Note: the PDK is modified. The flow below ran on ASAP7 with modified .lib files, in which the cells' delays, pin capacitances and power were randomly rescaled. The results are therefore not those of the original ASAP7. The other PDK files (.lef, .gds, wire RC) are unchanged.

==> src/rtl/dmem_arbiter.sv <==
// -----------------------------------------------------------------------------
// dmem_arbiter
//   Two-port arbiter/sequencer in front of the single-port Data_Memory.
//   Port 0 (pipeline LSU) has priority; port 1 (debug/DMA loader) is forced
//   through after STARVE_LIMIT consecutive port-0 grants while it waits.
//   Each granted byte-addressed, sized request becomes one memory access:
//   word address + byte mask + lane-aligned write data. Exactly one response
//   pulse (rvalid, with err) is returned per grant.
//
// Ports
//   clk, rst               clock, synchronous active-high reset
//   mN_req/we/size/addr/wdata   request N (hold stable until mN_gnt)
//   mN_gnt                 combinational accept, IDLE only
//   mN_rvalid/rdata/err    response pulse two cycles after grant
//   cs, wr, mask, addr, data_wr  Data_Memory pins (cs/wr active low)
//   data_rd                asynchronous read data from Data_Memory
// -----------------------------------------------------------------------------
module dmem_arbiter #(
    parameter int STARVE_LIMIT = 4
) (
    input  logic        clk,
    input  logic        rst,
    input  logic        m0_req,
    input  logic        m0_we,
    input  logic [1:0]  m0_size,
    input  logic [31:0] m0_addr,
    input  logic [31:0] m0_wdata,
    output logic        m0_gnt,
    output logic        m0_rvalid,
    output logic [31:0] m0_rdata,
    output logic        m0_err,
    input  logic        m1_req,
    input  logic        m1_we,
    input  logic [1:0]  m1_size,
    input  logic [31:0] m1_addr,
    input  logic [31:0] m1_wdata,
    output logic        m1_gnt,
    output logic        m1_rvalid,
    output logic [31:0] m1_rdata,
    output logic        m1_err,
    output logic        cs,
    output logic        wr,
    output logic [3:0]  mask,
    output logic [19:0] addr,
    output logic [31:0] data_wr,
    input  logic [31:0] data_rd
);

    localparam int CNT_W = (STARVE_LIMIT < 1) ? 1 : $clog2(STARVE_LIMIT + 1);
    localparam logic [CNT_W-1:0] CNT_MAX = CNT_W'(STARVE_LIMIT);

    typedef enum logic {
        S_IDLE,
        S_ACCESS
    } state_t;

    // Misaligned half/word or the reserved size code: granted but never reaches memory.
    function automatic logic req_err(input logic [1:0] size, input logic [1:0] off);
        case (size)
            2'b00:   req_err = 1'b0;
            2'b01:   req_err = off[0];
            2'b10:   req_err = (off != 2'b00);
            default: req_err = 1'b1;
        endcase
    endfunction

    function automatic logic [3:0] lane_mask(input logic [1:0] size, input logic [1:0] off);
        case (size)
            2'b00:   lane_mask = 4'b0001 << off;
            2'b01:   lane_mask = 4'b0011 << off;
            2'b10:   lane_mask = 4'b1111;
            default: lane_mask = 4'b0000;
        endcase
    endfunction

    // Replicating the narrow datum into every lane places it on the lane
    // selected by the offset without a shifter; the mask picks the real lane.
    function automatic logic [31:0] lane_data(input logic [1:0] size, input logic [31:0] wdata);
        case (size)
            2'b00:   lane_data = {4{wdata[7:0]}};
            2'b01:   lane_data = {2{wdata[15:0]}};
            default: lane_data = wdata;
        endcase
    endfunction

    function automatic logic [31:0] load_extract(input logic [1:0]  size,
                                                 input logic [1:0]  off,
                                                 input logic [31:0] rd);
        logic [31:0] sh;
        sh = rd >> {off, 3'b000};
        case (size)
            2'b00:   load_extract = {24'b0, sh[7:0]};
            2'b01:   load_extract = {16'b0, sh[15:0]};
            default: load_extract = sh;
        endcase
    endfunction

    state_t            state_q, state_d;
    logic [CNT_W-1:0]  starve_cnt_q, starve_cnt_d;
    logic              owner_q, owner_d;
    logic              we_q, we_d;
    logic [1:0]        size_q, size_d;
    logic [1:0]        off_q, off_d;
    logic              err_q, err_d;
    logic [3:0]        mask_q, mask_d;
    logic [19:0]       addr_q, addr_d;
    logic [31:0]       data_wr_q, data_wr_d;
    logic              rvalid0_q, rvalid0_d, rvalid1_q, rvalid1_d;
    logic              err0_q, err0_d, err1_q, err1_d;
    logic [31:0]       rdata0_q, rdata0_d, rdata1_q, rdata1_d;

    logic              sel_m1;
    logic              req_we;
    logic [1:0]        req_size;
    logic [31:0]       req_addr;
    logic [31:0]       req_wdata;
    logic [31:0]       rsp_data;
    logic              unused_addr_hi;

    assign sel_m1    = m1_req & (~m0_req | (starve_cnt_q == CNT_MAX));
    assign req_we    = sel_m1 ? m1_we    : m0_we;
    assign req_size  = sel_m1 ? m1_size  : m0_size;
    assign req_addr  = sel_m1 ? m1_addr  : m0_addr;
    assign req_wdata = sel_m1 ? m1_wdata : m0_wdata;
    assign unused_addr_hi = ^req_addr[31:22];

    always_comb begin
        state_d      = state_q;
        starve_cnt_d = starve_cnt_q;
        owner_d      = owner_q;
        we_d         = we_q;
        size_d       = size_q;
        off_d        = off_q;
        err_d        = err_q;
        mask_d       = mask_q;
        addr_d       = addr_q;
        data_wr_d    = data_wr_q;
        rvalid0_d    = 1'b0;
        rvalid1_d    = 1'b0;
        err0_d       = 1'b0;
        err1_d       = 1'b0;
        rdata0_d     = rdata0_q;
        rdata1_d     = rdata1_q;
        rsp_data     = 32'd0;

        case (state_q)
            S_IDLE: begin
                if (m0_req | m1_req) begin
                    state_d   = S_ACCESS;
                    owner_d   = sel_m1;
                    we_d      = req_we;
                    size_d    = req_size;
                    off_d     = req_addr[1:0];
                    err_d     = req_err(req_size, req_addr[1:0]);
                    mask_d    = lane_mask(req_size, req_addr[1:0]);
                    addr_d    = req_addr[21:2];
                    data_wr_d = lane_data(req_size, req_wdata);
                end
                // Any IDLE cycle without m1 waiting, or an m1 grant, ends its wait.
                if (!m1_req || sel_m1) begin
                    starve_cnt_d = '0;
                end else if (starve_cnt_q != CNT_MAX) begin
                    starve_cnt_d = starve_cnt_q + 1'b1;
                end
            end
            S_ACCESS: begin
                state_d  = S_IDLE;
                rsp_data = (err_q || we_q) ? 32'd0 : load_extract(size_q, off_q, data_rd);
                if (owner_q) begin
                    rvalid1_d = 1'b1;
                    err1_d    = err_q;
                    rdata1_d  = rsp_data;
                end else begin
                    rvalid0_d = 1'b1;
                    err0_d    = err_q;
                    rdata0_d  = rsp_data;
                end
            end
            default: state_d = S_IDLE;
        endcase
    end

    always_ff @(posedge clk) begin
        if (rst) begin
            state_q      <= S_IDLE;
            starve_cnt_q <= '0;
            owner_q      <= 1'b0;
            we_q         <= 1'b0;
            size_q       <= 2'b00;
            off_q        <= 2'b00;
            err_q        <= 1'b0;
            mask_q       <= 4'b0000;
            addr_q       <= 20'd0;
            data_wr_q    <= 32'd0;
            rvalid0_q    <= 1'b0;
            rvalid1_q    <= 1'b0;
            err0_q       <= 1'b0;
            err1_q       <= 1'b0;
            rdata0_q     <= 32'd0;
            rdata1_q     <= 32'd0;
        end else begin
            state_q      <= state_d;
            starve_cnt_q <= starve_cnt_d;
            owner_q      <= owner_d;
            we_q         <= we_d;
            size_q       <= size_d;
            off_q        <= off_d;
            err_q        <= err_d;
            mask_q       <= mask_d;
            addr_q       <= addr_d;
            data_wr_q    <= data_wr_d;
            rvalid0_q    <= rvalid0_d;
            rvalid1_q    <= rvalid1_d;
            err0_q       <= err0_d;
            err1_q       <= err1_d;
            rdata0_q     <= rdata0_d;
            rdata1_q     <= rdata1_d;
        end
    end

    // Memory pins come straight from state so a write in flight when reset
    // rises still completes on that cycle's falling edge.
    logic access_live;
    assign access_live = (state_q == S_ACCESS) && !err_q;

    assign cs      = ~access_live;
    assign wr      = ~(access_live && we_q);
    assign mask    = access_live ? mask_q : 4'b0000;
    assign addr    = addr_q;
    assign data_wr = data_wr_q;

    assign m0_gnt    = (state_q == S_IDLE) && !rst && m0_req && !sel_m1;
    assign m1_gnt    = (state_q == S_IDLE) && !rst && sel_m1;
    assign m0_rvalid = rvalid0_q;
    assign m1_rvalid = rvalid1_q;
    assign m0_err    = err0_q;
    assign m1_err    = err1_q;
    assign m0_rdata  = rdata0_q;
    assign m1_rdata  = rdata1_q;

endmodule

==> config.mk <==
export PLATFORM = asap7
export DESIGN_NAME = dmem_arbiter
export DESIGN_NICKNAME = d
export VERILOG_FILES = /design/src/rtl/dmem_arbiter.sv
export SDC_FILE = /design/constraint.sdc
export NUM_CORES = 1
export LEC_CHECK = 0
export BUFFER_PORTS_ARGS = -buffer_cell BUFx4_ASAP7_75t_R
export CAP_MARGIN = 20
export CELL_PAD_IN_SITES_DETAIL_PLACEMENT = 2
export CELL_PAD_IN_SITES_GLOBAL_PLACEMENT = 2
export CORE_MARGIN = 2.5
export CORE_UTILIZATION = 33
export CORNER = TC
export CTS_CLUSTER_SIZE = 12
export DETAILED_ROUTE_END_ITERATION = 8
export PLACE_DENSITY_LB_ADDON = 0.1
export SLEW_MARGIN = 20
export SYNTH_ARGS = -nofsm -noshare
export SYNTH_HDL_FRONTEND = slang
export SYNTH_SLANG_ARGS = --single-unit
export TC_NLDM_LIB_FILES = /design/modified/asap7sc7p5t_AO_RVT_TT_nldm_211120.lib /design/modified/asap7sc7p5t_INVBUF_RVT_TT_nldm_220122.lib /design/modified/asap7sc7p5t_OA_RVT_TT_nldm_211120.lib /design/modified/asap7sc7p5t_SIMPLE_RVT_TT_nldm_211120.lib /design/modified/asap7sc7p5t_SEQ_RVT_TT_nldm_220123.lib
==> constraint.sdc <==
# times in ps, capacitances in fF
create_clock -name clk -period 460 [get_ports clk]
set_clock_uncertainty 5 [all_clocks]
set_input_delay 46 -clock clk [delete_from_list [all_inputs] [get_ports clk]]
set_output_delay 46 -clock clk [all_outputs]
set_load 1 [all_outputs]
==> asap7_excerpts/config.mk <==
# Excerpt of asap7/config.mk
# The design's config.mk overrides what is set with ?=.
export DONT_USE_CELLS          = *x1p*_ASAP7* *xp*_ASAP7*
export DONT_USE_CELLS          += SDF* ICG*
export MIN_ROUTING_LAYER       ?= M2
export MIN_CLK_ROUTING_LAYER   ?= M4
export MAX_ROUTING_LAYER       ?= M7
==> asap7_excerpts/tech.lef <==
# Excerpt of asap7/lef/asap7_tech_1x_201209.lef
LAYER M1
  TYPE ROUTING ;
  DIRECTION VERTICAL ;
  PITCH 0.036 ;
  WIDTH 0.018 ;
END M1
LAYER M2
  TYPE ROUTING ;
  DIRECTION HORIZONTAL ;
  WIDTH 0.018 ;
  PITCH 0.045 0.036 ;
END M2
LAYER M3
  TYPE ROUTING ;
  DIRECTION VERTICAL ;
  PITCH 0.036 ;
  WIDTH 0.018 ;
END M3
LAYER M4
  TYPE ROUTING ;
  DIRECTION HORIZONTAL ;
  PITCH 0.048 ;
  WIDTH 0.024 ;
END M4
LAYER M5
  TYPE ROUTING ;
  DIRECTION VERTICAL ;
  PITCH 0.048 ;
  WIDTH 0.024 ;
END M5
LAYER M6
  TYPE ROUTING ;
  DIRECTION HORIZONTAL ;
  PITCH 0.064 ;
  WIDTH 0.032 ;
END M6
LAYER M7
  TYPE ROUTING ;
  DIRECTION VERTICAL ;
  PITCH 0.064 ;
  WIDTH 0.032 ;
  TYPE ROUTING ;
  DIRECTION VERTICAL ;
END M7
# Excerpt of asap7/lef/asap7sc7p5t_28_R_1x_220121a.lef
SITE asap7sc7p5t
  CLASS CORE ;
  SIZE 0.054 BY 0.270 ;
END asap7sc7p5t
==> asap7_excerpts/setRC.tcl <==
# Excerpt of asap7/setRC.tcl
# kohm/um and fF/um, for estimates until the routed wires are extracted.
set_layer_rc -layer M2 -resistance 4.62311E-02 -capacitance 1.84542E-01
set_layer_rc -layer M3 -resistance 3.63251E-02 -capacitance 1.53955E-01
set_layer_rc -layer M4 -resistance 2.03083E-02 -capacitance 1.89434E-01
set_layer_rc -layer M5 -resistance 1.93005E-02 -capacitance 1.71593E-01
set_layer_rc -layer M6 -resistance 1.18619E-02 -capacitance 1.76146E-01
set_layer_rc -layer M7 -resistance 1.25311E-02 -capacitance 1.47030E-01
set_wire_rc -signal -resistance 3.23151E-02 -capacitance 1.73323E-01
set_wire_rc -clock -resistance 5.13971E-02 -capacitance 1.44549E-01
==> asap7_excerpts/modified/cells.lib <==
/* modified .lib (not the original values) */
/* Excerpt of the modified library that the flow read. It holds, for a selection of cell families,
   the type with the most total area after synthesis of the first run. Some cells of the worst setup
   path after layout of the first run are included. Some of that path's arcs have their delay table,
   with only the index points near the path's slews and loads. Further tables are examples, with
   their first few index points only. All files have the units and conditions of the first. Other
   cells, attributes and tables are omitted. */
/* /design/modified/asap7sc7p5t_AO_RVT_TT_nldm_211120.lib (modified) */
library (asap7sc7p5t_AO_RVT_TT_nldm_211120) {
  delay_model : table_lookup;
  capacitive_load_unit (1,ff);
  leakage_power_unit : "1pW";
  time_unit : "1ps";
  voltage_unit : "1V";
  nom_voltage : 0.7;
  lu_table_template (delay_template_7x7_x1) {
    variable_1 : input_net_transition;
    variable_2 : total_output_net_capacitance;
  }
  power_lut_template (power_template_7x7_x1) {
    variable_1 : input_transition_time;
    variable_2 : total_output_net_capacitance;
  }
  cell (AO21x1_ASAP7_75t_R) {
    area : 0.08748;
    leakage_power () {
      value : 173.506;
    }
    pin (Y) {
      direction : output;
      function : "(A1 * A2) + (B)";
      timing () {
        related_pin : "A1";
        timing_sense : positive_unate;
        timing_type : combinational;
        cell_rise (delay_template_7x7_x1) {
          index_1 ("5, 10, 20");
          index_2 ("0.72, 1.44, 2.88");
          values ( \
            "16.8285, 20.1315, 26.1334", \
            "17.9467, 21.2481, 27.2445", \
            "20.0007, 23.3056, 29.3142" \
          );
        }
      }
      internal_power () {
        related_pin : "B";
        when : "(!A1 * !A2)";
        rise_power (power_template_7x7_x1) {
          index_1 ("5, 10");
          index_2 ("0.72, 1.44");
          values ( \
            "0.0889434, 0.0925109", \
            "0.0852826, 0.0886486" \
          );
        }
      }
    }
    pin (A1) {
      direction : input;
      capacitance : 0.606067;
      rise_capacitance : 0.606067;
      fall_capacitance : 0.596752;
    }
    pin (A2) {
      direction : input;
      capacitance : 0.621322;
      rise_capacitance : 0.621322;
      fall_capacitance : 0.620875;
    }
    pin (B) {
      direction : input;
      capacitance : 0.622103;
      rise_capacitance : 0.615316;
      fall_capacitance : 0.622103;
    }
  }
}
/* /design/modified/asap7sc7p5t_INVBUF_RVT_TT_nldm_220122.lib (modified) */
library (asap7sc7p5t_INVBUF_RVT_TT_nldm_211120) {
  lu_table_template (delay_template_7x7_x1) {
    variable_1 : input_net_transition;
    variable_2 : total_output_net_capacitance;
  }
  cell (BUFx2_ASAP7_75t_R) {
    area : 0.0729;
    leakage_power () {
      value : 195.089;
    }
    pin (Y) {
      direction : output;
      function : "A";
    }
    pin (A) {
      direction : input;
      capacitance : 0.619764;
      rise_capacitance : 0.619764;
      fall_capacitance : 0.619707;
    }
  }
  cell (BUFx3_ASAP7_75t_R) {
    area : 0.08748;
    pin (Y) {
      direction : output;
      function : "A";
      timing () {
        related_pin : "A";
        timing_sense : positive_unate;
        timing_type : combinational;
        cell_rise (delay_template_7x7_x1) {
          index_1 ("40, 80");
          index_2 ("23.04, 46.08");
          values ( \
            "48.9093, 75.6582", \
            "55.301, 82.1113" \
          );
        }
      }
    }
    pin (A) {
      direction : input;
      capacitance : 0.730324;
      rise_capacitance : 0.730324;
      fall_capacitance : 0.730297;
    }
  }
  cell (BUFx4_ASAP7_75t_R) {
    area : 0.10206;
    pin (Y) {
      direction : output;
      function : "A";
      timing () {
        related_pin : "A";
        timing_sense : positive_unate;
        timing_type : combinational;
        cell_rise (delay_template_7x7_x1) {
          index_1 ("10, 20, 40");
          index_2 ("2.88, 5.76");
          values ( \
            "22.3597, 25.8734", \
            "25.4998, 28.8512", \
            "31.3373, 34.6891" \
          );
        }
      }
    }
    pin (A) {
      direction : input;
      capacitance : 0.624951;
      rise_capacitance : 0.624951;
      fall_capacitance : 0.624769;
    }
  }
  cell (INVx1_ASAP7_75t_R) {
    area : 0.04374;
    leakage_power () {
      value : 58.8326;
    }
    pin (Y) {
      direction : output;
      function : "!A";
      timing () {
        related_pin : "A";
        timing_sense : negative_unate;
        timing_type : combinational;
        cell_rise (delay_template_7x7_x1) {
          index_1 ("5, 10");
          index_2 ("0.72, 1.44");
          values ( \
            "8.9793, 12.7936", \
            "11.3092, 15.1007" \
          );
        }
      }
    }
    pin (A) {
      direction : input;
      capacitance : 0.632327;
      rise_capacitance : 0.632327;
      fall_capacitance : 0.63204;
    }
  }
}
/* /design/modified/asap7sc7p5t_OA_RVT_TT_nldm_211120.lib (modified) */
library (asap7sc7p5t_OA_RVT_TT_nldm_211120) {
  lu_table_template (delay_template_7x7_x1) {
    variable_1 : input_net_transition;
    variable_2 : total_output_net_capacitance;
  }
  power_lut_template (power_template_7x7_x1) {
    variable_1 : input_transition_time;
    variable_2 : total_output_net_capacitance;
  }
  cell (OA211x2_ASAP7_75t_R) {
    area : 0.11664;
    leakage_power () {
      value : 153.693;
    }
    pin (Y) {
      direction : output;
      function : "(A1 * B * C) + (A2 * B * C)";
      internal_power () {
        related_pin : "C";
        when : "(!A1 * A2 * B)";
        rise_power (power_template_7x7_x1) {
          index_1 ("5, 10, 20");
          index_2 ("1.44, 2.88");
          values ( \
            "0.1861, 0.192213", \
            "0.184151, 0.190401", \
            "0.182763, 0.188534" \
          );
        }
      }
    }
    pin (A1) {
      direction : input;
      capacitance : 0.551544;
      rise_capacitance : 0.545929;
      fall_capacitance : 0.551544;
    }
    pin (A2) {
      direction : input;
      capacitance : 0.584106;
      rise_capacitance : 0.583816;
      fall_capacitance : 0.584106;
    }
    pin (B) {
      direction : input;
      capacitance : 0.445008;
      rise_capacitance : 0.445008;
      fall_capacitance : 0.43793;
    }
    pin (C) {
      direction : input;
      capacitance : 0.457033;
      rise_capacitance : 0.457033;
      fall_capacitance : 0.447317;
    }
  }
  cell (OAI21x1_ASAP7_75t_R) {
    area : 0.11664;
    pin (Y) {
      direction : output;
      function : "(!A1 * !A2) + (!B)";
      timing () {
        related_pin : "A1";
        timing_sense : negative_unate;
        timing_type : combinational;
        cell_rise (delay_template_7x7_x1) {
          index_1 ("40, 80");
          index_2 ("1.44, 2.88, 5.76");
          values ( \
            "25.8385, 33.3212, 45.8728", \
            "33.9853, 43.9509, 59.8818" \
          );
        }
      }
    }
    pin (A1) {
      direction : input;
      capacitance : 1.25701;
      rise_capacitance : 1.25701;
      fall_capacitance : 1.23967;
    }
    pin (A2) {
      direction : input;
      capacitance : 1.07632;
      rise_capacitance : 1.07632;
      fall_capacitance : 1.07624;
    }
    pin (B) {
      direction : input;
      capacitance : 1.41328;
      rise_capacitance : 1.41086;
      fall_capacitance : 1.41328;
    }
  }
}
/* /design/modified/asap7sc7p5t_SIMPLE_RVT_TT_nldm_211120.lib (modified) */
library (asap7sc7p5t_SIMPLE_RVT_TT_nldm_211120) {
  lu_table_template (delay_template_7x7_x1) {
    variable_1 : input_net_transition;
    variable_2 : total_output_net_capacitance;
  }
  cell (AND2x2_ASAP7_75t_R) {
    area : 0.08748;
    pin (Y) {
      direction : output;
      function : "(A * B)";
      timing () {
        related_pin : "B";
        timing_sense : positive_unate;
        timing_type : combinational;
        cell_rise (delay_template_7x7_x1) {
          index_1 ("80, 160, 320");
          index_2 ("1.44, 2.88");
          values ( \
            "35.566, 39.2352", \
            "44.3378, 48.2088", \
            "54.9719, 59.3825" \
          );
        }
      }
    }
    pin (A) {
      direction : input;
      capacitance : 0.372161;
      rise_capacitance : 0.372161;
      fall_capacitance : 0.361979;
    }
    pin (B) {
      direction : input;
      capacitance : 0.405268;
      rise_capacitance : 0.405039;
      fall_capacitance : 0.405268;
    }
  }
  cell (AND3x1_ASAP7_75t_R) {
    area : 0.08748;
    leakage_power () {
      value : 99.7524;
    }
    pin (Y) {
      direction : output;
      function : "(A * B * C)";
      timing () {
        related_pin : "C";
        timing_sense : positive_unate;
        timing_type : combinational;
        cell_rise (delay_template_7x7_x1) {
          index_1 ("10, 20, 40");
          index_2 ("0.72, 1.44, 2.88, 5.76");
          values ( \
            "24.0416, 27.7464, 34.1429, 45.8391", \
            "25.7754, 29.4706, 35.8517, 47.5416", \
            "28.6483, 32.4342, 38.9111, 50.6575" \
          );
        }
      }
    }
    pin (A) {
      direction : input;
      capacitance : 0.454111;
      rise_capacitance : 0.453609;
      fall_capacitance : 0.454111;
    }
    pin (B) {
      direction : input;
      capacitance : 0.425822;
      rise_capacitance : 0.425822;
      fall_capacitance : 0.416648;
    }
    pin (C) {
      direction : input;
      capacitance : 0.425263;
      rise_capacitance : 0.425263;
      fall_capacitance : 0.415243;
    }
  }
  cell (NAND2x1_ASAP7_75t_R) {
    area : 0.08748;
    leakage_power () {
      value : 156.013;
    }
    pin (Y) {
      direction : output;
      function : "(!A) + (!B)";
      timing () {
        related_pin : "A";
        timing_sense : negative_unate;
        timing_type : combinational;
        cell_rise (delay_template_7x7_x1) {
          index_1 ("5, 10");
          index_2 ("0.72, 1.44, 2.88");
          values ( \
            "13.0751, 16.81, 24.0947", \
            "15.2365, 19.094, 26.3544" \
          );
        }
      }
    }
    pin (A) {
      direction : input;
      capacitance : 0.772343;
      rise_capacitance : 0.772343;
      fall_capacitance : 0.744097;
    }
    pin (B) {
      direction : input;
      capacitance : 0.772458;
      rise_capacitance : 0.771298;
      fall_capacitance : 0.772458;
    }
  }
  cell (NOR2x1_ASAP7_75t_R) {
    area : 0.08748;
    leakage_power () {
      value : 141.148;
    }
    pin (Y) {
      direction : output;
      function : "(!A * !B)";
      timing () {
        related_pin : "A";
        timing_sense : negative_unate;
        timing_type : combinational;
        cell_rise (delay_template_7x7_x1) {
          index_1 ("5, 10, 20");
          index_2 ("0.72, 1.44, 2.88");
          values ( \
            "9.78094, 12.7377, 18.5626", \
            "11.3655, 14.3456, 20.2008", \
            "13.8814, 17.1975, 23.0841" \
          );
        }
      }
    }
    pin (A) {
      direction : input;
      capacitance : 1.00136;
      rise_capacitance : 0.963743;
      fall_capacitance : 1.00136;
    }
    pin (B) {
      direction : input;
      capacitance : 1.01718;
      rise_capacitance : 1.01718;
      fall_capacitance : 1.01471;
    }
  }
  cell (OR3x1_ASAP7_75t_R) {
    area : 0.08748;
    leakage_power () {
      value : 125.459;
    }
    pin (Y) {
      direction : output;
      function : "(A) + (B) + (C)";
      timing () {
        related_pin : "A";
        timing_sense : positive_unate;
        timing_type : combinational;
        cell_rise (delay_template_7x7_x1) {
          index_1 ("5, 10");
          index_2 ("0.72, 1.44, 2.88");
          values ( \
            "9.84548, 12.1101, 16.4137", \
            "11.0855, 13.3458, 17.6563" \
          );
        }
      }
    }
    pin (A) {
      direction : input;
      capacitance : 0.544188;
      rise_capacitance : 0.544188;
      fall_capacitance : 0.542259;
    }
    pin (B) {
      direction : input;
      capacitance : 0.508817;
      rise_capacitance : 0.498404;
      fall_capacitance : 0.508817;
    }
    pin (C) {
      direction : input;
      capacitance : 0.50908;
      rise_capacitance : 0.497695;
      fall_capacitance : 0.50908;
    }
  }
}
/* /design/modified/asap7sc7p5t_SEQ_RVT_TT_nldm_220123.lib (modified) */
library (asap7sc7p5t_SEQ_RVT_TT_nldm_220123) {
  lu_table_template (delay_template_7x7) {
    variable_1 : input_net_transition;
    variable_2 : total_output_net_capacitance;
  }
  power_lut_template (passive_power_template_7x1) {
    variable_1 : input_transition_time;
  }
  cell (DFFHQNx1_ASAP7_75t_R) {
    area : 0.2916;
    leakage_power () {
      value : 211.358;
    }
    pin (QN) {
      direction : output;
      function : "IQN";
      timing () {
        related_pin : "CLK";
        timing_sense : non_unate;
        timing_type : rising_edge;
        cell_fall (delay_template_7x7) {
          index_1 ("10, 20, 40");
          index_2 ("2.88, 5.76");
          values ( \
            "71.6061, 86.2696", \
            "75.4661, 90.1332", \
            "82.1069, 96.7765" \
          );
        }
      }
    }
    pin (CLK) {
      direction : input;
      capacitance : 0.398778;
      rise_capacitance : 0.398552;
      fall_capacitance : 0.398778;
      internal_power () {
        when : "(!D * !QN)";
        fall_power (passive_power_template_7x1) {
          index_1 ("5, 10");
          values ( \
            "0.476285, 0.473436" \
          );
        }
      }
    }
    pin (D) {
      direction : input;
      capacitance : 0.46941;
      rise_capacitance : 0.46941;
      fall_capacitance : 0.466793;
    }
    ff (IQN,IQNN) {
      clocked_on : "CLK";
      next_state : "!D";
    }
  }
}
The following results are with the modified .lib, not the original.
Word-level counts from Yosys, hierarchy flattened:

Cells that the tools add are included.

* register bits: 135
* word-level logic and storage cells: 72
* input bits: 170

* multiplexer cells: 16
* bitwise operators: 8
* shift operators: 3
* eq/ne operators: 5
* reduce and logical (&&, ||, !) cells: 23
* add/subtract/negate cells: 1

Operators by type and width (number)
* $pmux 32 s2: 2
* $mux 32: 2
* $shr 32x5->32: 1
* $mux 22: 1
* $pmux 4 s3: 1
* $reduce_and 2->1: 4
* $logic_and 1x1->1: 6
* $mux 3: 2
* $reduce_or 3->1: 2
* $not 1->1: 5
* $eq 2x1->1 const B: 2
* $logic_not 1->1: 4
* $logic_not 2->1: 2
* $mux 1: 4
* $mux 4: 1
* $reduce_bool 2->1: 2
* $shl 1x2->4 const A: 1
* $shl 2x2->4 const A: 1
* $add 3x1->3 const B: 1
* $eq 3x3->1 const B: 1
* $ne 3x3->1 const B: 1
* $pmux 1 s3: 1
* $eq 2x2->1 const B: 1
* $logic_or 1x1->1: 2
* 5 further kinds: 6

Longest topological paths before layout:

Gate-level depths: netlist of the first run.

* depth in word-level cells: 6
* depth in mapped cells: 8
* depth with buffers taken out: 6

Worst setup path after synthesis of the first run:

No wires, ideal clock.

* path kind: reg-to-output
* from: reg starve_cnt_q[0]
* to: out m0_gnt
* data arrival time: 256.8 ps
* required time: 409.0 ps
* buffers on the path: 3
* cell stages (with the launch flop): 8
* slack: 152.2 ps
* cells stage by stage: DFFHQNx1 > NAND2x2 > OAI21x1 > NAND2x2 > BUFx3 > BUFx6f > AND4x1 > BUFx2

* cells in the longest elaborated chain, start to end: 5

RTL lines
* start: declaration: line 99 `logic [CNT_W-1:0] starve_cnt_q, starve_cnt_d;`
* start signal: assignment: line 203 `starve_cnt_q <= starve_cnt_d;`
* $eq 3x3->1: line 120 `assign sel_m1 = m1_req & (~m0_req | (starve_cnt_q == CNT_MAX));`
* $or 1x1->1: line 120
* $and 1x1->1: line 120
* $logic_not 1->1: line 232 `assign m0_gnt = (state_q == S_IDLE) && !rst && m0_req && !sel_m1;`
* $logic_and 1x1->1: line 232
* end: declaration: line 28 `output logic m0_gnt,`

No other way between the ends.

Worst setup path after layout of the first run:

* from: reg starve_cnt_q[2]
* to: out m1_gnt

* cells in the longest elaborated chain, start to end: 4

RTL lines
* $eq 3x3->1: line 120
* $or 1x1->1: line 120
* $and 1x1->1: line 120
* $logic_and 1x1->1: line 233 `assign m1_gnt = (state_q == S_IDLE) && !rst && sel_m1;`
* end: declaration: line 37 `output logic m1_gnt,`

No other way between the ends.

The excerpt's cells in the synthesized netlist of the first run:

Instances and area
* DFFHQNx1: number 135, area 39.366 µm²
* AO21x1: number 161, area 14.084 µm²
* OA211x2: number 92, area 10.731 µm²
* INVx1: number 139, area 6.080 µm²
* BUFx2: number 66, area 4.811 µm²
* AND3x1: number 54, area 4.724 µm²
* NAND2x1: number 44, area 3.849 µm²
* AND2x2: number 42, area 3.674 µm²
* OR3x1: number 29, area 2.537 µm²
* BUFx3: number 11, area 0.962 µm²
* NOR2x1: number 8, area 0.700 µm²
* OAI21x1: number 6, area 0.700 µm²
* other types (17): number 120, area 13.982 µm²
* all cells: number 907, area 106.201 µm²

Cell delays on the worst setup path of the routed design of the first run:

With extracted wires. A load is pins plus wire; the timer also models wire resistance, so a delay can differ from the table's value at that load.

* path kind: reg-to-output
* clock arrival at the launching flip-flop: 76.2 ps

Arc by arc
* DFFHQNx1: timing arc CLK to QN, edge in and out rise to fall, wire delay to the input 0.0 ps, input transition 11.9 ps, output load 4.99 fF, arc delay 82.9 ps, output arrival 159.0 ps
* OAI21x1: timing arc A1 to Y, edge in and out fall to rise, wire delay to the input 0.5 ps, input transition 59.9 ps, output load 4.54 fF, arc delay 46.7 ps, output arrival 206.2 ps
* BUFx3: timing arc A to Y, edge in and out rise to rise, wire delay to the input 0.2 ps, input transition 61.8 ps, output load 31.45 fF, arc delay 58.5 ps, output arrival 264.9 ps
* AND2x2: timing arc B to Y, edge in and out rise to rise, wire delay to the input 1.7 ps, input transition 92.6 ps, output load 1.82 fF, arc delay 37.9 ps, output arrival 304.5 ps
* AND3x1: timing arc C to Y, edge in and out rise to rise, wire delay to the input 0.1 ps, input transition 15.5 ps, output load 1.45 fF, arc delay 28.7 ps, output arrival 333.2 ps
* BUFx4: timing arc A to Y, edge in and out rise to rise, wire delay to the input 0.2 ps, input transition 19.9 ps, output load 2.93 fF, arc delay 25.3 ps, output arrival 358.7 ps

* data arrival time: 359.7 ps
* required time: 409.0 ps
* slack: 49.3 ps

The following results are with the modified .lib, not the original.
==> impl_table.tex, run 1 <==
\begin{tabular}{lr}
\hline
Metric & Value \\
\hline
\multicolumn{2}{l}{\textbf{Yosys}} \\
Share of synthesized area occupied by flip-flops and latches & 0.371 \\
Register bit total from synthesis & 135 \\
Area fraction of the dominant cell type after synthesis & 0.371 \\
Gate Count Post-Synth & 907 \\
Yosys synthesis warning count & 1 \\
Area contributors post-synth & DFFHQNx1 (37\%), AO21x1 (13\%), OA211x2 (10\%) \\
Area leader, netlist & DFFHQNx1 \\
Post-Synthesis Mean Instance Area & 0.117 um2 \\
Netlist Area Pre-Place & 106 um2 \\
Dominant synthesized flop cell & DFFHQNx1 \\
Mapped Nets & 1077 \\
Count of distinct cell types in the synthesized netlist & 29 \\
Proportion of register bits with asynchronous set or reset after synthesis & 0 \\
\multicolumn{2}{l}{\textbf{Power}} \\
Proportion of power drawn by the clock network & 0.371 \\
Switching component of the power & 271 uW \\
Portion of total power attributed to sequential cells & 0.344 \\
Worst-case vdd ir drop & 0.00283 V \\
Comb power frac & 0.286 \\
Leakage power summed over all cells & 163 nW \\
Pint & 699 uW \\
Switching share of power & 0.279 \\
PwrDens & 6990 nW/um2 \\
\multicolumn{2}{l}{\textbf{Floorplan}} \\
Die outline area & 526 um2 \\
Initial core utilization & 0.339 \\
Core footprint & 314 um2 \\
Number of standard-cell rows in the floorplan & 65 \\
Die span in x & 22.9 um \\
Ports placed on the boundary & 298 \\
Height of the chip & 22.9 um \\
\multicolumn{2}{l}{\textbf{Setup path}} \\
Slowest stage delay, CP & 83 ps \\
Cells traversed along the worst timing path & OAI21x1, BUFx3, AND2x2, AND3x1, BUFx4 \\
Sum of buffers and inverters on the critical path & 2 \\
Category of the critical setup timing path & flop to output port \\
Delay-heaviest family, CP & buffers and inverters \\
Required time at the endpoint of the critical path & 409 ps \\
Slowest cell on the critical path & DFFHQNx1 \\
Max FO, Critical Path & 42 \\
Type of origin of the critical path & flop \\
Critical path data arrival time & 360 ps \\
Nature of the critical path endpoint & output port \\
\multicolumn{2}{l}{\textbf{Cells and area}} \\
Core occupancy in the finished layout & 0.443 \\
Fraction of final layout cells with drive strength greater than 1 & 0.467 \\
Count of nets after finishing & 1311 \\
Area grow syn2layout & 30.7\% \\
Antenna diode count & 0 \\
\multicolumn{2}{l}{\textbf{Clocking}} \\
TritonCTS Buffers & 17 \\
Number of clock sinks & 135 \\
Maximum level of the CTS H-tree & 4 \\
Worst skew pair latency & 77 ps \\
Clock tree from TritonCTS & built \\
Clock buffer depth & 2 \\
Clock-pin transition on the worst setup and hold timing paths & 13 ps \\
Root buffer cell & BUFx4 \\
\# resized after CTS & 0 \\
\multicolumn{2}{l}{\textbf{GRT}} \\
Global-route wire length before repair & 5.53 mm \\
Largest net degree at the start of global routing & 62 \\
All-Layer GR Usage & 0.0855 \\
Total congestion overflow after global routing & 0 \\
Via count of the first global-routing pass & 9234 \\
\multicolumn{2}{l}{\textbf{STA}} \\
Total of endpoints with negative setup slack in the final report & 0 \\
Slew HR & 0.498 \\
Worst slew pin tran & 161 ps \\
Hold violation total from the final report & 0 \\
Peak Freq & 2430 MHz \\
Share of the clock period used by the worst path & 0.893 \\
RSZ-0062 raised after global routing & no \\
Final critical-path required period & 411 ps \\
Fin worst setup slack & 49.3 ps \\
Pins over their slew limit & 0 \\
Aggregate negative setup slack & 0 ps \\
\multicolumn{2}{l}{\textbf{Detailed routing}} \\
Drc violations & 0 \\
Number of optimization iterations in the first detailed-route pass & 4 \\
Total wire length after detailed routing & 3.79 mm \\
Via-per-instance ratio & 7.15 \\
Routed length per instance & 2.95 um \\
Antenna-violating nets left & 0 \\
Violation count after the first detailed-route iteration & 148 \\
Vias after detailed routing & 9169 \\
\multicolumn{2}{l}{\textbf{Placement}} \\
GP Congestion & 0.547 \\
Worst slack at placement & 117 ps \\
Half-perimeter wire length of the detailed placement result & 2.99 mm \\
Count of input and output buffers & 277 \\
\multicolumn{2}{l}{\textbf{Worst hold path}} \\
Hold crit path type & input port to flop \\
\multicolumn{2}{l}{\textbf{Run}} \\
Max-cap violation count & 0 \\
\multicolumn{2}{l}{\textbf{Status}} \\
Run status & finished, final reports clean \\
\hline
\end{tabular}
[per-stage QoR]
step                instance area (um2)  power, mW  hold WS (ps)  instances
floorplan                           106      0.516          57.8        907
global placement                    134      0.621          66.5       1250
detailed placement                  134      0.623          67.2       1250
CTS                                 139      0.981         0.507       1283
global route                        139       1.00          2.58       1283
finish                              139      0.971          5.31       1283
[logic make-up (layout without fill, tap and decap cells)]
kind of cell | Yosys count | after routing | share of synthesized area
simple gates | 198 | 198 | 0.167
flops | 135 | 135 | 0.371
compound gates | 354 | 354 | 0.346
buf+inv | 220 | 466 | 0.116
[metal layers]
| layer | vias up | global-route usage | wire length (um) |
|---|---|---|---|
| M7 | - | 0 | 0 |
| M6 | 0 | 0 | 0 |
| M5 | 2 | 0.0402 | 281 |
| M4 | 180 | 0.0624 | 499 |
| M3 | 488 | 0.164 | 1690 |
| M2 | 4921 | 0.154 | 1320 |
| M1 | 3578 | - | - |
[power groups by stage]
stage	logic, mW	clock network, mW	registers [mW]
4_1_cts	0.282	0.365	0.334
3_3_place_gp	0.279	0	0.341
6_report	0.277	0.360	0.334
5_1_grt	0.294	0.376	0.335
2_1_floorplan	0.176	0	0.340
3_5_place_dp	0.281	0	0.342
[sequential cells by signal, indices dropped and copies added (netlist names), 2 cells and up]
signal and count:
addr 20, data_wr 32, m0_rdata 32, m1_rdata 32, mask_q 4, off_q 2
size_q 2, starve_cnt_q 3
[cells in the final DEF (no fill, tap or decap), drive strengths merged, types with 9 or more instances in the layout]
cell type,instances
AND2,43
AND3,54
AO21,162
AO22,17
BUF,317
DFFHQN,135
INV,149
NAND2,47
OA21,55
OA211,92
OR2,9
OR3,30
[what timing repair did]
action                                 in CTS  in global routing
endpoints found under the hold margin       6                  0
setup buffers                               0                  0
hold buffers                                2                  0
[cells in the mapped netlist, types with 7 or more instances]
| cell type | number |
|---|---|
| AO21x1 | 161 |
| INVx1 | 139 |
| DFFHQNx1 | 135 |
| OA211x2 | 92 |
| BUFx2 | 66 |
| OA21x2 | 55 |
| AND3x1 | 54 |
| NAND2x1 | 44 |
| AND2x2 | 42 |
| OR3x1 | 29 |
| AO22x1 | 17 |
| BUFx3 | 11 |
| OR2x2 | 9 |
| NOR2x1 | 8 |
| AO32x1 | 7 |
[worst paths after layout]
check        slack, ps     endpoint            start  cells past startpoint
max                 49       m1_gnt  starve_cnt_q[2]                      5
min                  5    mask_q[1]       m0_addr[1]                      4
max reg2reg        112  data_wr[20]  starve_cnt_q[0]                      6
min reg2reg         71    size_q[1]        size_q[1]                      1
[area by class of cell]
cell class                      instances  area (um2)
Fill cell                            2108         175
Multi-Input combinational cell        552        54.5
Sequential cell                       135        39.4
Timing Repair Buffer                  295        30.0
Inverter                              140        6.17
Clock buffer                           22        4.40
Tap cell                              130        3.79
Clock inverter                          9       0.627
[worst register-to-register path: cells and delay by family (launching register included)]
kind / cells / stage delay, ps
DFF: 1 / 73
AOI/OAI and AO/OA: 3 / 130
and+or+nand+nor: 3 / 133
(Power assumes the default switching activity.)
==> run 2: changes to the inputs <==
--- a/config.mk
+++ b/config.mk
@@ -14,7 +14,7 @@
 export CORNER = TC
 export CTS_CLUSTER_SIZE = 12
 export DETAILED_ROUTE_END_ITERATION = 8
-export PLACE_DENSITY_LB_ADDON = 0.1
+export PLACE_DENSITY = 0.95
 export SLEW_MARGIN = 20
 export SYNTH_ARGS = -nofsm -noshare
 export SYNTH_HDL_FRONTEND = slang
The following results are with the modified .lib, not the original.
==> run 2 against run 1 <==
Fmax decreased by 4.8%. Global-route usage up 0.21 points. Clock power up 4%. Via count grew 2.0%.
==> impl_table.tex, run 2 (synthesis results as in run 1) <==
\begin{tabular}{lr}
\hline
Metric & Value \\
\hline
\multicolumn{2}{l}{\textbf{Status}} \\
Run status & finished, final reports clean \\
\multicolumn{2}{l}{\textbf{Cells and area}} \\
Top library cells by usage in the layout, fill and taps aside & BUFx4 (278), AO21x1 (161), INVx1 (138), DFFHQNx1 (135), OA211x2 (92) \\
Finished Cell Area & 139 um2 \\
Fraction of final layout cells with drive strength greater than 1 & 0.467 \\
Most common cell after layout, fill and taps aside & BUFx4 \\
Area grow syn2layout & 30.9\% \\
Antenna diode count & 0 \\
Count of nets after finishing & 1312 \\
\multicolumn{2}{l}{\textbf{Power}} \\
Leakage power summed over all cells & 164 nW \\
Comb power frac & 0.283 \\
Proportion of power drawn by the clock network & 0.379 \\
Switching share of power & 0.286 \\
PwrDens & 7100 nW/um2 \\
Worst-case vdd ir drop & 0.00252 V \\
Pint & 704 uW \\
Portion of total power attributed to sequential cells & 0.338 \\
Switching component of the power & 283 uW \\
\multicolumn{2}{l}{\textbf{Clocking}} \\
TritonCTS Buffers & 17 \\
\# resized after CTS & 0 \\
Number of clock sinks & 135 \\
Clock buffer depth & 2 \\
Clock-pin transition on the worst setup and hold timing paths & 12 ps \\
Worst skew pair latency & 76 ps \\
Root buffer cell & BUFx4 \\
Clock tree from TritonCTS & built \\
Maximum level of the CTS H-tree & 4 \\
\multicolumn{2}{l}{\textbf{Placement}} \\
Area after detailed placement & 134 um2 \\
Count of input and output buffers & 277 \\
GP Congestion & 0.540 \\
Half-perimeter wire length of the detailed placement result & 3.10 mm \\
\multicolumn{2}{l}{\textbf{Detailed routing}} \\
Antenna-violating nets left & 0 \\
Total wire length after detailed routing & 3.93 mm \\
Vias after detailed routing & 9356 \\
Number of optimization iterations in the first detailed-route pass & 4 \\
Drc violations & 0 \\
Routed length per instance & 3.06 um \\
Via-per-instance ratio & 7.29 \\
Violation count after the first detailed-route iteration & 229 \\
\multicolumn{2}{l}{\textbf{Setup path}} \\
Max FO, Critical Path & 21 \\
Nature of the critical path endpoint & output port \\
Type of origin of the critical path & flop \\
Required time at the endpoint of the critical path & 409 ps \\
Category of the critical setup timing path & flop to output port \\
Critical path data arrival time & 380 ps \\
\multicolumn{2}{l}{\textbf{GRT}} \\
Global-route wire length before repair & 5.71 mm \\
Largest net degree at the start of global routing & 70 \\
All-Layer GR Usage & 0.0876 \\
Total congestion overflow after global routing & 0 \\
Via count of the first global-routing pass & 9383 \\
\multicolumn{2}{l}{\textbf{Floorplan}} \\
Height of the chip & 22.9 um \\
Die outline area & 526 um2 \\
Number of standard-cell rows in the floorplan & 65 \\
Die span in x & 22.9 um \\
Core footprint & 314 um2 \\
Ports placed on the boundary & 298 \\
Initial core utilization & 0.339 \\
\multicolumn{2}{l}{\textbf{STA}} \\
Peak Freq & 2320 MHz \\
Share of the clock period used by the worst path & 0.938 \\
Aggregate negative setup slack & 0 ps \\
Final critical-path required period & 431 ps \\
Total of endpoints with negative setup slack in the final report & 0 \\
RSZ-0062 raised after global routing & no \\
Hold violation total from the final report & 0 \\
Worst slew pin tran & 161 ps \\
Pins over their slew limit & 0 \\
Slew HR & 0.497 \\
\multicolumn{2}{l}{\textbf{Run}} \\
Max-cap violation count & 0 \\
\multicolumn{2}{l}{\textbf{Worst hold path}} \\
Hold crit path type & input port to flop \\
\hline
\end{tabular}
-- run 2: cell count changes in the layout (fill, tap and decap cells not counted), moves of 2 or more --
cell / previous run / this run
BUFx3: 13 / 16
BUFx6f: 3 / 1
INVx5: 0 / 2
INVx2: 5 / 3
-- run 2: worst paths after layout --
kind                                 startpoint        end  slack [ps]  cells after the start
worst min-delay path                 m0_addr[1]  mask_q[1]           3                      4
worst max-delay path            starve_cnt_q[0]     m0_gnt          29                      6
worst min register to register        size_q[1]  size_q[1]          72                      1
worst max register to register  starve_cnt_q[2]  mask_q[0]          60                      6
-- run 2: critical path, cell delays in order (launching register included) --
cell,delay (ps)
DFFHQNx1,73
NAND2x2,30
OAI21x1,57
NAND2x2,44
BUFx3,37
AND4x1,36
BUFx4,24
-- run 2: layer usage --
metal / routed length (um) / up-vias / global-route usage
M2: 1370 / 5072 / 0.161
M4: 608 / 141 / 0.0708
M5: 246 / 2 / 0.0369
M3: 1710 / 561 / 0.163
M7: 0 / - / 0
M1: - / 3580 / -
M6: 0 / 0 / 0
-- run 2: repair_timing --
action,4_1_cts,5_1_grt
setup endpoints to repair,0,1
setup buffers,0,1
endpoints found under the hold margin,4,1
hold buffers,1,1
-- run 2: stage by stage --
| step | setup WS [ps] | cells | power (mW) | hold slack [ps] | util |
|---|---|---|---|---|---|
| 6_report | 28.6 | 1284 | 0.987 | 3.31 | 0.443 |
| 5_1_grt | 12.7 | 1284 | 1.02 | 1.35 | 0.443 |
| 4_1_cts | 1.63 | 1282 | 0.993 | 0.938 | 0.443 |
| 3_5_place_dp | 62.4 | 1250 | 0.623 | 66.8 | 0.426 |
| 3_3_place_gp | 77.9 | 1250 | 0.618 | 66.1 | 0.426 |
| 2_1_floorplan | 152 | 907 | 0.516 | 57.8 | - |
-- run 2: final cells by class --
class                           instances  area [um2]
Clock buffer                           21        4.42
Clock inverter                         10       0.787
Fill cell                            2038         175
Timing Repair Buffer                  296        30.0
Sequential cell                       135        39.4
Inverter                              140        6.17
Tap cell                              130        3.79
Multi-Input combinational cell        552        54.5
-- run 2: power by group through the flow --
stage | combinational, mW | clock [mW] | sequential (mW)
global route | 0.294 | 0.388 | 0.335
CTS | 0.282 | 0.377 | 0.334
detailed placement | 0.280 | 0 | 0.342
floorplan | 0.176 | 0 | 0.340
global placement | 0.276 | 0 | 0.341
finish | 0.279 | 0.374 | 0.334
==> run 3: changes to the inputs <==
--- a/config.mk
+++ b/config.mk
@@ -7,14 +7,12 @@
 export LEC_CHECK = 0
 export BUFFER_PORTS_ARGS = -buffer_cell BUFx4_ASAP7_75t_R
 export CAP_MARGIN = 20
-export CELL_PAD_IN_SITES_DETAIL_PLACEMENT = 2
-export CELL_PAD_IN_SITES_GLOBAL_PLACEMENT = 2
 export CORE_MARGIN = 2.5
-export CORE_UTILIZATION = 33
+export CORE_UTILIZATION = 47
 export CORNER = TC
 export CTS_CLUSTER_SIZE = 12
 export DETAILED_ROUTE_END_ITERATION = 8
-export PLACE_DENSITY = 0.95
+export PLACE_DENSITY = 0.88
 export SLEW_MARGIN = 20
 export SYNTH_ARGS = -nofsm -noshare
 export SYNTH_HDL_FRONTEND = slang
==> constraint.sdc (replaced) <==
# times in ps, capacitances in fF
create_clock -name clk -period 350 [get_ports clk]
set_clock_uncertainty 5 [all_clocks]
set_input_delay 35 -clock clk [delete_from_list [all_inputs] [get_ports clk]]
set_output_delay 35 -clock clk [all_outputs]
set_load 1 [all_outputs]
The following results are with the modified .lib, not the original.
==> run 3 against run 2 <==
Power grew 29%. Non-clock buffer count grew 22. Worst hold slack lost 0.23 ps. Largest power group unchanged. Critical path type unchanged. Clock-buffer cell count is 2 higher. Sequential share of layout area fell by 0.27 points. Cell count did not move. Critical path depth unchanged.
==> impl_table.tex, run 3 (synthesis results as in run 1) <==
\begin{tabular}{lr}
\hline
Metric & Value \\
\hline
\multicolumn{2}{l}{\textbf{STA}} \\
Aggregate negative setup slack & 0 ps \\
Peak Freq & 2980 MHz \\
Final critical-path required period & 335 ps \\
Total of endpoints with negative setup slack in the final report & 0 \\
Hold violation total from the final report & 0 \\
Slew HR & 0.553 \\
Pins over their slew limit & 0 \\
Fin worst setup slack & 14.6 ps \\
Worst slew pin tran & 143 ps \\
RSZ-0062 raised after global routing & no \\
Share of the clock period used by the worst path & 0.958 \\
\multicolumn{2}{l}{\textbf{Placement}} \\
GP Congestion & 0.553 \\
Area after detailed placement & 134 um2 \\
Worst slack at placement & 25.1 ps \\
\# placed instances & 1236 \\
Count of input and output buffers & 277 \\
Half-perimeter wire length of the detailed placement result & 2.60 mm \\
\multicolumn{2}{l}{\textbf{Detailed routing}} \\
Number of optimization iterations in the first detailed-route pass & 4 \\
Total wire length after detailed routing & 3.31 mm \\
Vias after detailed routing & 9437 \\
Via-per-instance ratio & 7.35 \\
Drc violations & 0 \\
Antenna-violating nets left & 0 \\
Violation count after the first detailed-route iteration & 312 \\
Routed length per instance & 2.57 um \\
\multicolumn{2}{l}{\textbf{Power}} \\
Proportion of power drawn by the clock network & 0.364 \\
Comb power frac & 0.291 \\
Portion of total power attributed to sequential cells & 0.345 \\
Switching share of power & 0.278 \\
Pint & 917 uW \\
Leakage power summed over all cells & 168 nW \\
Switching component of the power & 354 uW \\
Worst-case vdd ir drop & 0.00334 V \\
PwrDens & 9060 nW/um2 \\
Total design power & 1.27 mW \\
\multicolumn{2}{l}{\textbf{GRT}} \\
Total congestion overflow after global routing & 0 \\
Global-route wire length before repair & 4.81 mm \\
Via count of the first global-routing pass & 8446 \\
Largest net degree at the start of global routing & 62 \\
All-Layer GR Usage & 0.0952 \\
\multicolumn{2}{l}{\textbf{Cells and area}} \\
Final std cells w/o fill & 1284 \\
Area grow syn2layout & 32.1\% \\
Most common cell after layout, fill and taps aside & BUFx4 \\
Count of nets after finishing & 1334 \\
Filler cells & 1153 \\
Fraction of final layout cells with drive strength greater than 1 & 0.478 \\
Top library cells by usage in the layout, fill and taps aside & BUFx4 (276), AO21x1 (161), INVx1 (138), DFFHQNx1 (135), OA211x2 (92) \\
Finished Cell Area & 140 um2 \\
Antenna diode count & 0 \\
\multicolumn{2}{l}{\textbf{Setup path}} \\
Max FO, Critical Path & 3 \\
Slowest cell on the critical path & DFFHQNx1 \\
Nature of the critical path endpoint & output port \\
Category of the critical setup timing path & flop to output port \\
Required time at the endpoint of the critical path & 310 ps \\
Slowest stage delay, CP & 70 ps \\
Library cell appearing most often on the critical path & NAND2x2 \\
Critical path data arrival time & 295 ps \\
Cells traversed along the worst timing path & NAND2x2, OAI21x1, NAND2x2, BUFx6f, AND4x1, BUFx4f \\
Type of origin of the critical path & flop \\
\multicolumn{2}{l}{\textbf{Floorplan}} \\
Die outline area & 401 um2 \\
Core footprint & 218 um2 \\
Die span in x & 20.0 um \\
Ports placed on the boundary & 298 \\
Height of the chip & 20.0 um \\
Number of standard-cell rows in the floorplan & 54 \\
Initial core utilization & 0.487 \\
\multicolumn{2}{l}{\textbf{Status}} \\
Run status & finished, final reports clean \\
\multicolumn{2}{l}{\textbf{Clocking}} \\
Maximum level of the CTS H-tree & 4 \\
Clock-pin transition on the worst setup and hold timing paths & 13 ps \\
Root buffer cell & BUFx4 \\
Clock buffer depth & 2 \\
TritonCTS Buffers & 17 \\
Clock tree from TritonCTS & built \\
Worst skew pair latency & 77 ps \\
Number of clock sinks & 135 \\
\multicolumn{2}{l}{\textbf{Run}} \\
Max-cap violation count & 0 \\
\multicolumn{2}{l}{\textbf{Worst hold path}} \\
Hold crit path type & input port to flop \\
\hline
\end{tabular}
-- run 3: cell count changes in the layout (fill, tap and decap cells not counted), sizes merged --
cell and change:
BUF +24, INV -2
-- run 3: critical path: cells and delay by family, from the launching register on --
family	cells	cell delay [ps]
buf+inv	2	37
compound gates	1	25
flops	1	70
simple gates	3	86
-- run 3: metrics by stage --
step	hold slack, ps	utilization
floorplan	46.8	-
global placement	54.3	0.613
detailed placement	54.5	0.613
CTS	0.568	0.639
global route	0.129	0.643
finish	3.09	0.643
-- run 3: routing by layer --
metal | GRT usage | up-vias | routed length (um)
M6 | 0 | 0 | 0
M2 | 0.185 | 4889 | 1070
M7 | 0 | - | 0
M5 | 0.0434 | 2 | 226
M4 | 0.0851 | 136 | 661
M3 | 0.162 | 786 | 1350
M1 | - | 3624 | -
-- run 3: area by class of cell --
type	count	area [um2]	area share
flip-flops and latches	135	39.4	0.281
inverters	140	6.17	0.0439
well taps	108	3.15	0.0224
repair buffers	318	32.1	0.228
clock inverters	8	0.598	0.00426
clock buffers	23	4.33	0.0309
multi-input cells	552	54.7	0.390
-- run 3: final timing paths --
check	startpoint	end	slack, ps	cells past startpoint
worst max-delay path	starve_cnt_q[1]	m0_gnt	15	6
worst min-delay path	m0_wdata[19]	data_wr[19]	3	3
worst max register to register	starve_cnt_q[0]	data_wr[18]	15	7
worst min register to register	mask_q[1]	mask_q[1]	75	2
-- run 3: power groups by stage --
stage	clock, mW	sequential (mW)	combinational, mW
after global routing	0.480	0.440	0.387
after floorplan	0	0.447	0.231
after global placement	0	0.448	0.361
after CTS	0.462	0.439	0.368
final	0.463	0.439	0.370
after detailed placement	0	0.449	0.364
-- run 3: timing repair --
| item | in CTS | in global routing |
|---|---|---|
| gates cloned | 0 | 0 |
| gates resized for setup | 0 | 7 |
| hold buffers | 5 | 1 |
| hold endpoints to repair | 9 | 1 |
| pin swaps | 2 | 3 |
| setup buffers | 5 | 7 |
| setup endpoints to repair | 2 | 2 |
